[config.mk]
export PLATFORM = ihp-sg13g2
export DESIGN_NAME = dm_port_arbiter_flat
export DESIGN_NICKNAME = d
export VERILOG_FILES = /design/src/rtl/dm_port_arbiter_if.sv /design/src/rtl/dm_port_arbiter.sv /design/src/flat_wrapper.sv
export SDC_FILE = /design/constraint.sdc
export NUM_CORES = 1
export LEC_CHECK = 0
export BUFFER_PORTS_ARGS = -buffer_cell sg13g2_buf_4
export CAP_MARGIN = 25
export CORE_ASPECT_RATIO = 1.5
export CORE_MARGIN = 20
export CORE_UTILIZATION = 50
export DETAILED_ROUTE_END_ITERATION = 10
export PLACE_DENSITY = 0.87
export SETUP_SLACK_MARGIN = 0.2
export SLEW_MARGIN = 20
export SYNTH_ARGS = -nofsm -noshare
export SYNTH_HDL_FRONTEND = slang
export SYNTH_SLANG_ARGS = --single-unit
[constraint.sdc]
create_clock -name clk -period 1.3 [get_ports clk]
set_input_delay 0.13 -clock clk [delete_from_list [all_inputs] [get_ports clk]]
set_output_delay 0.13 -clock clk [all_outputs]
set_load 0.05 [all_outputs]
[src/rtl/dm_port_arbiter_if.sv]
// Requester and memory-side signals of the two-port data memory arbiter.
// The arbiter connects through the slave modport; requesters and the memory drive the master side.
interface dm_port_arbiter_if #(
    parameter int AW = 10,
    parameter int DW = 32
);
    logic          req0, req1;
    logic          we0, we1;
    logic [AW-1:0] addr0, addr1;
    logic [DW-1:0] wdata0, wdata1;
    logic          gnt0, gnt1;
    logic          done0, done1;
    logic          err0, err1;
    logic [DW-1:0] rdata0, rdata1;
    logic [AW-1:0] mem_addr;
    logic [DW-1:0] mem_din;
    logic          mem_we, mem_re;
    logic [DW-1:0] mem_dout;

    modport slave (
        input  req0, req1, we0, we1, addr0, addr1, wdata0, wdata1, mem_dout,
        output gnt0, gnt1, done0, done1, err0, err1, rdata0, rdata1,
               mem_addr, mem_din, mem_we, mem_re
    );

    modport master (
        output req0, req1, we0, we1, addr0, addr1, wdata0, wdata1, mem_dout,
        input  gnt0, gnt1, done0, done1, err0, err1, rdata0, rdata1,
               mem_addr, mem_din, mem_we, mem_re
    );
endinterface

[src/rtl/dm_port_arbiter.sv]
// Round-robin arbiter sharing one single-ported data memory between two requesters,
// one transaction in flight, with registered strobes and per-port read data/done/err.
module dm_port_arbiter #(
    parameter int AW      = 10,
    parameter int DW      = 32,
    parameter int DEPTH   = 32,
    parameter int MEM_LAT = 1
) (
    input logic              clk,
    input logic              rst_n,
    dm_port_arbiter_if.slave bus
);
    typedef enum logic [1:0] {IDLE, ACCESS, WAIT, DONE} state_t;

    localparam logic [AW:0] LIM = (AW + 1)'(DEPTH);

    state_t             state;
    logic               last, port, we_q, oor_q;
    logic [3:0]         cnt;
    logic [1:0]         req, we, gnt, done, err;
    logic [1:0][AW-1:0] addr;
    logic [1:0][DW-1:0] wdata, rdata;
    logic               win, in_range, to_done;

    assign req   = {bus.req1, bus.req0};
    assign we    = {bus.we1, bus.we0};
    assign addr  = {bus.addr1, bus.addr0};
    assign wdata = {bus.wdata1, bus.wdata0};

    // On a tie the port that did not win last time goes first.
    assign win      = (req[0] & req[1]) ? ~last : req[1];
    assign in_range = {1'b0, addr[win]} < LIM;
    assign to_done  = (state == ACCESS && MEM_LAT == 1) || (state == WAIT && cnt == 4'd1);

    always_ff @(posedge clk or negedge rst_n) begin
        if (!rst_n) begin
            state        <= IDLE;
            last         <= 1'b1;
            port         <= 1'b0;
            we_q         <= 1'b0;
            oor_q        <= 1'b0;
            cnt          <= '0;
            gnt          <= '0;
            done         <= '0;
            err          <= '0;
            rdata        <= '0;
            bus.mem_addr <= '0;
            bus.mem_din  <= '0;
            bus.mem_we   <= 1'b0;
            bus.mem_re   <= 1'b0;
        end else begin
            gnt          <= '0;
            done         <= '0;
            err          <= '0;
            bus.mem_addr <= '0;
            bus.mem_din  <= '0;
            bus.mem_we   <= 1'b0;
            bus.mem_re   <= 1'b0;
            case (state)
                IDLE: if (|req) begin
                    port     <= win;
                    last     <= win;
                    we_q     <= we[win];
                    oor_q    <= ~in_range;
                    gnt[win] <= 1'b1;
                    state    <= ACCESS;
                    // Strobes are registered here so they line up with the grant cycle.
                    if (in_range) begin
                        bus.mem_addr <= addr[win];
                        bus.mem_din  <= we[win] ? wdata[win] : '0;
                        bus.mem_we   <= we[win];
                        bus.mem_re   <= ~we[win];
                    end
                end
                ACCESS: begin
                    cnt   <= 4'(MEM_LAT - 1);
                    state <= (MEM_LAT > 1) ? WAIT : DONE;
                end
                WAIT: begin
                    cnt <= cnt - 4'd1;
                    if (cnt == 4'd1) state <= DONE;
                end
                DONE:    state <= IDLE;
                default: state <= IDLE;
            endcase
            // Read data is valid from memory exactly on the edge that enters DONE.
            if (to_done) begin
                done[port] <= 1'b1;
                if (oor_q) begin
                    err[port]   <= 1'b1;
                    rdata[port] <= '0;
                end else if (!we_q) begin
                    rdata[port] <= bus.mem_dout;
                end
            end
        end
    end

    assign bus.gnt0   = gnt[0];
    assign bus.gnt1   = gnt[1];
    assign bus.done0  = done[0];
    assign bus.done1  = done[1];
    assign bus.err0   = err[0];
    assign bus.err1   = err[1];
    assign bus.rdata0 = rdata[0];
    assign bus.rdata1 = rdata[1];
endmodule

[src/flat_wrapper.sv]
// flat-port wrapper written by rule: the top's interface ports become plain ports
module dm_port_arbiter_flat 
#(
    parameter int AW      = 10,
    parameter int DW      = 32,
    parameter int DEPTH   = 32,
    parameter int MEM_LAT = 1
)
  (clk, rst_n, bus_req0, bus_req1, bus_we0, bus_we1, bus_addr0, bus_addr1, bus_wdata0, bus_wdata1, bus_mem_dout, bus_gnt0, bus_gnt1, bus_done0, bus_done1, bus_err0, bus_err1, bus_rdata0, bus_rdata1, bus_mem_addr, bus_mem_din, bus_mem_we, bus_mem_re);
  dm_port_arbiter_if #(.AW(AW), .DW(DW)) bus_i ();
  input logic clk;
  input logic rst_n;
  input wire logic [$bits(bus_i.req0)-1:0] bus_req0;
  input wire logic [$bits(bus_i.req1)-1:0] bus_req1;
  input wire logic [$bits(bus_i.we0)-1:0] bus_we0;
  input wire logic [$bits(bus_i.we1)-1:0] bus_we1;
  input wire logic [$bits(bus_i.addr0)-1:0] bus_addr0;
  input wire logic [$bits(bus_i.addr1)-1:0] bus_addr1;
  input wire logic [$bits(bus_i.wdata0)-1:0] bus_wdata0;
  input wire logic [$bits(bus_i.wdata1)-1:0] bus_wdata1;
  input wire logic [$bits(bus_i.mem_dout)-1:0] bus_mem_dout;
  output wire logic [$bits(bus_i.gnt0)-1:0] bus_gnt0;
  output wire logic [$bits(bus_i.gnt1)-1:0] bus_gnt1;
  output wire logic [$bits(bus_i.done0)-1:0] bus_done0;
  output wire logic [$bits(bus_i.done1)-1:0] bus_done1;
  output wire logic [$bits(bus_i.err0)-1:0] bus_err0;
  output wire logic [$bits(bus_i.err1)-1:0] bus_err1;
  output wire logic [$bits(bus_i.rdata0)-1:0] bus_rdata0;
  output wire logic [$bits(bus_i.rdata1)-1:0] bus_rdata1;
  output wire logic [$bits(bus_i.mem_addr)-1:0] bus_mem_addr;
  output wire logic [$bits(bus_i.mem_din)-1:0] bus_mem_din;
  output wire logic [$bits(bus_i.mem_we)-1:0] bus_mem_we;
  output wire logic [$bits(bus_i.mem_re)-1:0] bus_mem_re;
  assign bus_i.req0 = bus_req0;
  assign bus_i.req1 = bus_req1;
  assign bus_i.we0 = bus_we0;
  assign bus_i.we1 = bus_we1;
  assign bus_i.addr0 = bus_addr0;
  assign bus_i.addr1 = bus_addr1;
  assign bus_i.wdata0 = bus_wdata0;
  assign bus_i.wdata1 = bus_wdata1;
  assign bus_i.mem_dout = bus_mem_dout;
  assign bus_gnt0 = bus_i.gnt0;
  assign bus_gnt1 = bus_i.gnt1;
  assign bus_done0 = bus_i.done0;
  assign bus_done1 = bus_i.done1;
  assign bus_err0 = bus_i.err0;
  assign bus_err1 = bus_i.err1;
  assign bus_rdata0 = bus_i.rdata0;
  assign bus_rdata1 = bus_i.rdata1;
  assign bus_mem_addr = bus_i.mem_addr;
  assign bus_mem_din = bus_i.mem_din;
  assign bus_mem_we = bus_i.mem_we;
  assign bus_mem_re = bus_i.mem_re;
  dm_port_arbiter #(.AW(AW), .DW(DW), .DEPTH(DEPTH), .MEM_LAT(MEM_LAT)) u_core (.clk(clk), .rst_n(rst_n), .bus(bus_i));
endmodule
==> metrics.csv, run 1 <==
metric,value,unit
status,finished with violations,
failing checks,fanout limit,
# fillers,455,
Antenna Diode Count,0,
Detailed Routing Iterations Pass 1,5,
Worst VDD drop,10.1,mV
initial antenna violation count,0,
GR Overflow Total,0,
Fin. Hold Viols,0,
type of the worst setup path,reg -> reg,
CP Capture Type,register,
Clock Tree Root,buf_8,
die width,156,um
CP most frequent cell,buf_1,
top post-synthesis cells by count,"dfrbpq_1 (119), a21oi_1 (105), a21o_1 (65), nand2_1 (50), and3_1 (35)",
cts bufs inserted,49,
clock skew after layout,0.0130,ns
Yosys top cell by area,dfrbpq_1,
vias in the first global route,6025,
Crit-path slowest cell,dfrbpq_2,
Synth Instances,518,
Area growth syn-to-layout,70.1,%
final setup fails,0,
sequential area share after synthesis,58.3,%
pre-CTS setup slack,0.0508,ns
RSZ-0062 raised after global routing,yes,
fmax,778,MHz
"top cells by area, synth","dfrbpq_1 (58%), a21oi_1 (9.5%), a21o_1 (8.3%)",
relative slew slack,89.8,%
"Clk Latency, worst-skew pair",0.37,ns
final net count,1070,
average wire per standard cell,40.6,um
Pint,11.4,mW
Starting DRT DRC Count,728,
site row count,45,
Ports,236,
DRC viols,0,
clock slew at reported path FFs,0.02,ns
critical path launch point type,register,
Syn Area/Cell,19.3,um2
Well-Tap Cells,0,
I/O Buffers,230,
Starting Density,51.1,%
setup_tns,0,ns
HPWL after DPL,21500,um
Die Span Y,213,um
ANT nets after route,0,
first-pass GRT wire length,49500,um
All-Layer GR Usage,13.8,%
Worst EP required,1.54,ns
"Distinct cells, synth",27,
drt total wl,38700,um
worst slew pin tran,0.257,ns
Core Footprint,19600,um2
synth warn,1,
max-fanout violation count,1,
max_cap viols,0,
Via density,6.79,
fin crit share,98.9,%
CTS Sinks,119,
CTS Buffer Depth,3,
Placed Cells,788,
die area,33200,um2
cell area after synthesis,10000,um2
TritonCTS clock tree,built,
htree depth,5,
Slew Limit Fails,0,
largest net degree at the start of global routing,17,
P_leak,396,nW
NetSw,4.33,mW
proportion of power drawn by combinational gates,27.6,%
"Critical Path, Cell by Cell",or3_1 -> o21ai_1 -> buf_1 -> buf_1 -> buf_1 -> buf_1 -> buf_1 -> buf_1 -> nand2_2 -> nor2_2,
Net Sw Frac,27.5,%
Synth Flop Type,dfrbpq_1,
Power Dens Cells,927,nW/um2
DR vias,6480,
Final Worst Setup Slack,0.0148,ns
CP max stage delay,0.19,ns
Synth top area share,58.3,%
Hold Path Class,in -> reg,
share of cells above drive strength 1,40.2,%
Reg power frac,39.2,%
synthesized flop and latch total,119,
GPL Wtd Cong,0.648,
top-count cell post-synth,dfrbpq_1,
CP arrival,1.52,ns
fin cells,955,
part of the power in the clock network,33.2,%
CP max FO,4,
min Tclk post-route,1.29,ns
layer usage:
metal   part of all wire, %  vias to the layer above  global-route usage (%)  routed length, um
Metal1                    -                     2778                       -                  -
Metal2                   48                     3152                    35.6              18500
Metal3                   42                      542                    20.5              16100
Metal4                   10                        8                    1.05               4000
Metal5                 0.18                        -                  0.0540                 69
cell type report:
class	instances	area, um2	share of cell area (%)
timing repair buffer	433	5990	35.2
sequential	119	5840	34.3
multi-input combinational	337	3580	21.0
clock buffer	49	1500	8.84
clock inverter	9	49.0	0.288
tie	5	36.3	0.213
inverter	3	18.1	0.107
critical path: cells and delay by family, from the launching register on:
family,cells,cell delay (ns)
buffers and inverters,6,0.49
and+or+nand+nor,3,0.31
AOI/OAI and AO/OA,1,0.18
DFF,1,0.19
kinds of logic (layout without fill, tap and decap cells):
group / Yosys count / in the layout / synth area share, %
xor gates and xnor gates: 2 / 2 / 0.290
AOI/OAI and AO/OA: 179 / 179 / 18.6
buffers and inverters: 61 / 494 / 8.07
and+or+nand+nor: 156 / 156 / 14.7
DFF: 119 / 119 / 58.3
other: 1 / 5 / 0.0725
layout by cell type (no fill, tap or decap), types with 4 or more instances in the layout:
cell	count
a21o_1	65
a21oi_1	96
a21oi_2	9
and3_1	35
buf_1	81
buf_16	20
buf_2	22
buf_4	243
buf_8	52
dfrbpq_1	112
dfrbpq_2	7
dlygate4sd3_1	64
inv_1	11
nand2_1	48
nand2_2	4
nand2b_1	5
nand3_1	5
nor2_1	5
nor2b_1	5
nor3_1	13
nor3_2	20
o21ai_1	6
tielo	5
sequential cells by signal, summed over array words and instances (netlist names), 2 cells and up:
register             cells
u_core.gnt               2
u_core.bus.mem_addr      5
u_core.state             2
u_core.err               2
u_core.bus.mem_din      32
u_core.done              2
u_core.bus.rdata0       32
u_core.bus.rdata1       32
u_core.cnt               4
per-stage QoR:
step	power [mW]	hold WS [ns]	utilization (%)	instance area, um2
2_1_floorplan	8.25	0.227	-	10000
3_3_place_gp	9.21	0.287	68.0	13300
3_5_place_dp	9.32	0.296	68.0	13300
4_1_cts	14.9	0.000425	82.8	16200
5_1_grt	16.1	-0.00689	86.8	17000
6_report	15.8	0.0208	86.8	17000
final timing paths:
check	start	endpoint	slack, ns	cells after the start
hold / removal	bus_wdata1[18]	u_core.bus.mem_din[18]	0.02	4
max in group asynchronous	rst_n	u_core.bus.rdata0[1]	0.38	4
min in group asynchronous	rst_n	u_core.bus.rdata0[3]	0.39	2
setup reg to reg	u_core.cnt[2]	u_core.err[0]	0.01	10
hold reg to reg	u_core.bus.rdata0[6]	u_core.bus.rdata0[6]	0.32	1
setup / recovery	u_core.cnt[2]	u_core.err[0]	0.01	10
repair_timing:
action,4_1_cts,5_1_grt
resized for setup,38,87
endpoints found under the setup margin,93,105
cloned,0,0
hold buffers,62,2
pin swaps,9,36
endpoints found under the hold margin,40,2
setup buffers,24,21
power groups by stage:
| stage | sequential (mW) | clock (mW) | combinational, mW |
|---|---|---|---|
| 2_1_floorplan | 6.84 | 0 | 1.41 |
| 3_3_place_gp | 6.15 | 0 | 3.06 |
| 3_5_place_dp | 6.17 | 0 | 3.15 |
| 4_1_cts | 6.16 | 5.12 | 3.61 |
| 5_1_grt | 6.22 | 5.42 | 4.50 |
| 6_report | 6.19 | 5.23 | 4.35 |
Power figures use the tool's default switching activity.
==> inputs of run 2 (changes only) <==
--- a/config.mk
+++ b/config.mk
@@ -12,7 +12,8 @@
 export CORE_UTILIZATION = 50
 export DETAILED_ROUTE_END_ITERATION = 10
 export PLACE_DENSITY = 0.87
-export SETUP_SLACK_MARGIN = 0.2
+export RECOVER_POWER = 50
+export SETUP_SLACK_MARGIN = 0.5
 export SLEW_MARGIN = 20
 export SYNTH_ARGS = -nofsm -noshare
 export SYNTH_HDL_FRONTEND = slang
==> run 2 against run 1 <==
Net effect:
- the run ends with fanout limit, setup timing unresolved
- wire length rose by 26%
- worst hold slack worse by 0.0057 ns
- sequential share of layout area down 1.1 points
- clock skew increased by 0.0033 ns
- register-to-register slack worse by 0.11 ns
- clock-buffer cell count stayed put
- critical path depth is 3 lower
- die area did not move
- highest routed layer unchanged
- core utilization up 5.6 points
- largest power group unchanged
- first-iteration DRC count up 36%
- design area increased by 6.4%
- largest cell class unchanged
==> metrics.csv, run 2 (same netlist as run 1, synthesis figures left out) <==
metric,value,unit,change
CTS Sinks,119,,unchanged
final setup fails,34,,was 0
fmax,717,MHz,was 778 MHz
r2r endpoint,u_core.bus.rdata1[29],,was u_core.err[0]
drt total wl,48700,um,was 38700 um
Starting Density,51.1,%,unchanged
Placed Cells,785,,was 788
clock slew at reported path FFs,0.03,ns,was 0.02 ns
Area growth syn-to-layout,81.0,%,was 70.1%
fin cells,982,,was 955
fin crit share,107,%,was 98.9%
"commonest non-fill, non-tap cell in the layout",buf_1,,was buf_4
share of cells above drive strength 1,50.7,%,was 40.2%
I/O Buffers,230,,unchanged
reg-to-reg critical path startpoint,u_core.cnt[1],,was u_core.cnt[2]
Hold Path Class,in -> reg,,unchanged
Fin. Hold Viols,0,,unchanged
DR vias,7247,,was 6480
Clock Tree Root,buf_8,,unchanged
critical path launch point type,register,,unchanged
Hold Path Sink,u_core.bus.rdata1[5],,was u_core.bus.mem_din[18]
hold path depth,4,,unchanged
Antenna Diode Count,0,,unchanged
GRT busiest layer,Metal2,,unchanged
Starting DRT DRC Count,992,,was 728
Reg2Reg Setup Slack,-0.09,ns,was 0.01 ns
vias in the first global route,6395,,was 6025
failing checks,"fanout limit, setup timing",,was fanout limit
clock skew after layout,0.0164,ns,was 0.0130 ns
ANT nets after route,0,,unchanged
Metal4 Use GR,2.57,%,was 1.05%
Well-Tap Cells,0,,unchanged
max-fanout violation count,1,,unchanged
RSZ-0062 raised after global routing,yes,,unchanged
CP Capture Type,register,,unchanged
Detailed Routing Iterations Pass 1,5,,unchanged
largest net degree at the start of global routing,17,,unchanged
GR Overflow Total,0,,unchanged
min Tclk post-route,1.39,ns,was 1.29 ns
CTS Buffer Depth,3,,unchanged
die area,33200,um2,unchanged
Die Span Y,213,um,unchanged
final net count,1097,,was 1070
average wire per standard cell,49.6,um,was 40.6 um
worst slew pin tran,0.324,ns,was 0.257 ns
Metal3 global-route usage,22.1,%,was 20.5%
P_leak,372,nW,was 396 nW
HPWL after DPL,21900,um,was 21500 um
initial antenna violation count,0,,unchanged
Worst VDD drop,17.2,mV,was 10.1 mV
worst hold slack,0.0152,ns,was 0.0208 ns
"Power, Total",17.1,mW,was 15.8 mW
site row count,45,,unchanged
Worst EP required,1.54,ns,about the same
Ports,236,,unchanged
min-delay src,bus_mem_dout[5],,was bus_wdata1[18]
CP max FO,8,,was 4
All-Layer GR Usage,15.9,%,was 13.8%
status,finished with violations,,unchanged
first-pass GRT wire length,56500,um,was 49500 um
Core Footprint,19600,um2,unchanged
Slew Limit Fails,0,,unchanged
htree depth,5,,unchanged
CP arrival,1.63,ns,was 1.52 ns
Power Dens Cells,945,nW/um2,was 927 nW/um2
max_cap viols,0,,unchanged
relative slew slack,87.1,%,was 89.8%
DRC viols,0,,unchanged
die width,156,um,unchanged
type of the worst setup path,reg -> reg,,unchanged
most frequent cells in the layout,"buf_1 (162), buf_4 (131), buf_8 (125)",,"was buf_4 (243), dfrbpq_1 (112), a21oi_1 (96)"
TritonCTS clock tree,built,,unchanged
Via density,7.38,,was 6.79
global routing usage on Metal2,41.6,%,was 35.6%
cts bufs inserted,49,,unchanged
"Clk Latency, worst-skew pair",0.38,ns,was 0.37 ns
GPL Wtd Cong,0.637,,was 0.648
Final Worst Setup Slack,-0.0945,ns,was 0.0148 ns
pre-CTS setup slack,0.0352,ns,was 0.0508 ns
cells on worst reg2reg path,7,,was 10
## run 2: cell types whose count changed in the layout (fill, tap and decap cells not counted), sizes merged
cell         change
buf             +43
dlygate4sd3     -16
## run 2: what timing repair did
| action | 4_1_cts | 5_1_grt |
|---|---|---|
| endpoints found under the hold margin | 39 | 2 |
| endpoints found under the setup margin | 210 | 220 |
| hold buffers | 46 | 2 |
| setup buffers | 40 | 51 |
| pin swaps | 42 | 27 |
| resized for setup | 277 | 127 |
## run 2: final cells by class
| cell class | instances | area, um2 |
|---|---|---|
| repair buffers | 460 | 6600 |
| flip-flops and latches | 119 | 6020 |
| clock inverters | 9 | 49.0 |
| inverters | 3 | 21.8 |
| clock buffers | 49 | 1500 |
| multi-input cells | 337 | 3880 |
| tie cells | 5 | 36.3 |
| fillers | 318 | 1480 |
## run 2: worst max-delay path by stage
| stage | from | end | slack [ns] |
|---|---|---|---|
| floorplan | u_core.cnt[1] | u_core.bus.rdata0[0] | 0.31 |
| CTS | u_core.last | u_core.bus.mem_din[4] | 0.20 |
| global route | u_core.cnt[1] | u_core.bus.rdata1[29] | -0.11 |
| detailed placement | u_core.state[1] | u_core.bus.mem_din[25] | 0.04 |
| finish | u_core.cnt[1] | u_core.bus.rdata1[29] | -0.09 |
| global placement | bus_req0 | u_core.bus.mem_din[2] | 0.06 |
## run 2: worst max-delay path, cell delays in order (launching register included)
cell and delay [ns]:
dfrbpq_2 0.20, buf_1 0.08, nor3_2 0.22, nand4_1 0.20, buf_4 0.18, buf_8 0.11, a21oi_1 0.13, a21o_1 0.14
## run 2: routing by layer
| metal | up-vias | routed length, um |
|---|---|---|
| Metal4 | 17 | 7460 |
| Metal2 | 3607 | 22100 |
| Metal5 | - | 113 |
| Metal1 | 2818 | - |
| Metal3 | 805 | 19000 |
## run 2: per-stage QoR
stage / util (%) / setup TNS [ns] / area [um2]
floorplan: - / 0 / 10300
global placement: 69.0 / 0 / 13500
detailed placement: 69.0 / 0 / 13500
CTS: 90.8 / 0 / 17800
global route: 92.4 / -2.47 / 18100
finish: 92.4 / -0.944 / 18100
## run 2: power by group
group          internal, mW  switching, mW
sequential             5.94          0.443
clock                  3.67           1.79
combinational          2.36           2.91
total                  12.0           5.14
==> inputs of run 3 (changes only) <==
--- a/config.mk
+++ b/config.mk
@@ -11,7 +11,7 @@
 export CORE_MARGIN = 20
 export CORE_UTILIZATION = 50
 export DETAILED_ROUTE_END_ITERATION = 10
-export PLACE_DENSITY = 0.87
+export PLACE_DENSITY_LB_ADDON = 0.3
 export RECOVER_POWER = 50
 export SETUP_SLACK_MARGIN = 0.5
 export SLEW_MARGIN = 20
==> run 3 against run 2 <==
Net effect:
- core utilization increased by 5.3 points
- the flow still finishes with violations (fanout limit, setup timing)
- global-route usage increased by 0.13 points
- sequential power about the same
- clock power decreased by 1%
- sequential cell count unchanged
- final cell count increased by 3.6%
==> metrics.csv, run 3 (same netlist as run 1, synthesis figures left out) <==
metric,value,unit,change
clock skew after layout,0.00924,ns,was 0.0164 ns
die width,156,um,unchanged
largest net degree at the start of global routing,17,,unchanged
"commonest non-fill, non-tap cell in the layout",buf_8,,was buf_1
drt total wl,48800,um,was 48700 um
pre-CTS setup slack,0.0632,ns,was 0.0352 ns
fin crit share,113,%,was 107%
part of the power in the clock network,30.9,%,was 31.9%
TritonCTS clock tree,built,,unchanged
Hold Path Class,in -> reg,,unchanged
Worst Path Buf+Inv,2,,was 3
min Tclk post-route,1.46,ns,was 1.39 ns
GR Overflow Total,0,,unchanged
Antenna Diode Count,0,,unchanged
Net Sw Frac,29.3,%,was 30.0%
status,finished with violations,,unchanged
I/O Buffers,230,,unchanged
P_leak,359,nW,was 372 nW
Starting DRT DRC Count,1014,,was 992
final setup fails,64,,was 34
CTS Sinks,119,,unchanged
failing checks,"fanout limit, setup timing",,unchanged
RSZ-0062 raised after global routing,yes,,unchanged
CP max stage delay,0.25,ns,was 0.22 ns
Worst VDD drop,14.9,mV,was 17.2 mV
clock slew at reported path FFs,0.03,ns,about the same
CP max FO,6,,was 8
Fin. Hold Viols,0,,unchanged
most frequent cells in the layout,"buf_8 (173), buf_1 (137), buf_4 (130)",,"was buf_1 (162), buf_4 (131), buf_8 (125)"
DRC viols,0,,unchanged
HPWL after DPL,21200,um,was 21900 um
NetSw,5.10,mW,was 5.14 mW
htree depth,5,,unchanged
Final Worst Setup Slack,-0.163,ns,was -0.0945 ns
CP Capture Type,register,,unchanged
"CP delay by family, top",simple AND/OR/NAND/NOR gates,,unchanged
Crit-path slowest cell,nand4_1,,was nor3_2
DR WL Metal4,8160,um,was 7460 um
Power Dens Cells,909,nW/um2,was 945 nW/um2
Reg power frac,36.7,%,was 37.3%
Well-Tap Cells,0,,unchanged
type of the worst setup path,reg -> reg,,unchanged
Pint,12.3,mW,was 12.0 mW
"Critical Path, Cell by Cell",nor3_2 -> nand4_1 -> buf_4 -> buf_2 -> a21oi_1 -> a21o_1,,was buf_1 -> nor3_2 -> nand4_1 -> buf_4 -> buf_8 -> a21oi_1 -> a21o_1
max-fanout violation count,1,,unchanged
Metal2 wire length,22400,um,was 22100 um
GPL Wtd Cong,0.640,,was 0.637
CP arrival,1.71,ns,was 1.63 ns
Clock Tree Root,buf_8,,unchanged
initial antenna violation count,0,,unchanged
Metal3 Wirelength,18100,um,was 19000 um
Via density,7.33,,was 7.38
share of cells above drive strength 1,53.3,%,was 50.7%
Area growth syn-to-layout,91.4,%,was 81.0%
proportion of power drawn by combinational gates,32.4,%,was 30.8%
Core Footprint,19600,um2,unchanged
DR vias,7451,,was 7247
critical path launch point type,register,,unchanged
Slew Limit Fails,0,,unchanged
average wire per standard cell,48.0,um,was 49.6 um
All-Layer GR Usage,16.0,%,was 15.9%
max_cap viols,0,,unchanged
Die Span Y,213,um,unchanged
Detailed Routing Iterations Pass 1,5,,unchanged
CTS Buffer Depth,3,,unchanged
"Power, Total",17.4,mW,was 17.1 mW
final net count,1132,,was 1097
Starting Density,51.1,%,unchanged
first-pass GRT wire length,56400,um,was 56500 um
"Clk Latency, worst-skew pair",0.37,ns,was 0.38 ns
Ports,236,,unchanged
ANT nets after route,0,,unchanged
vias in the first global route,6402,,was 6395
relative slew slack,88.6,%,was 87.1%
site row count,45,,unchanged
fmax,684,MHz,was 717 MHz
cts bufs inserted,49,,unchanged
worst slew pin tran,0.286,ns,was 0.324 ns
Worst EP required,1.54,ns,about the same
die area,33200,um2,unchanged
==> run 3: cell types whose count changed in the layout (fill, tap and decap cells not counted), sizes merged <==
| cell | previous run | this run |
|---|---|---|
| dlygate4sd3 | 48 | 51 |
| buf | 461 | 493 |
==> run 3: power by group through the flow <==
stage	registers (mW)	logic, mW	clock network [mW]
2_1_floorplan	6.84	1.46	0
3_3_place_gp	6.15	3.10	0
3_5_place_dp	6.17	3.19	0
4_1_cts	6.28	4.55	5.10
5_1_grt	6.41	5.76	5.53
6_report	6.40	5.64	5.38
==> run 3: layout make-up <==
type / instances / area (um2)
clock buffer: 49 / 1500
tie: 5 / 36.3
clock inverter: 9 / 49.0
multi-input combinational: 337 / 3790
fill: 169 / 448
timing repair buffer: 495 / 7710
inverter: 3 / 23.6
sequential: 119 / 6030
==> run 3: worst min-delay path, stage by stage <==
cell and delay (ns):
buf_4 0.06, and3_1 0.09, a21oi_2 0.05, nor3_2 0.04
==> run 3: layer usage <==
layer   vias to the layer above  global-route usage, %  share of wire [%]
Metal4                       39                   2.40                 17
Metal1                     2901                      -                  -
Metal2                     3614                   43.4                 46
Metal3                      897                   21.3                 37
Metal5                        -                      0               0.32
==> run 3: through the flow <==
step	utilization [%]	instances	hold slack (ns)	TNS, ns	instance area [um2]
finish	97.7	1017	0.0237	-3.95	19100
global route	97.7	1017	0.0117	-6.32	19100
CTS	94.1	967	0.00100	0	18400
floorplan	-	522	0.227	0	10300
global placement	69.3	791	0.288	0	13600
detailed placement	69.3	791	0.289	0	13600
==> run 3: repair_timing <==
action,in CTS,in global routing
endpoints found under the hold margin,48,0
gates resized for setup,327,69
hold buffers,51,0
setup buffers,67,50
setup endpoints to repair,216,224
pin swaps,59,32
==> run 3: path summary, 6_finish.rpt <==
check | from | endpoint | slack (ns) | cells past startpoint
setup / recovery | u_core.cnt[1] | u_core.bus.rdata0[19] | -0.16 | 6
hold / removal | bus_wdata1[30] | u_core.bus.mem_din[30] | 0.02 | 4
setup reg to reg | u_core.cnt[1] | u_core.bus.rdata0[19] | -0.16 | 6
hold reg to reg | u_core.we_q | u_core.we_q | 0.34 | 2
max in group asynchronous | rst_n | u_core.port | 0.51 | 3
min in group asynchronous | rst_n | u_core.err[0] | 0.28 | 2
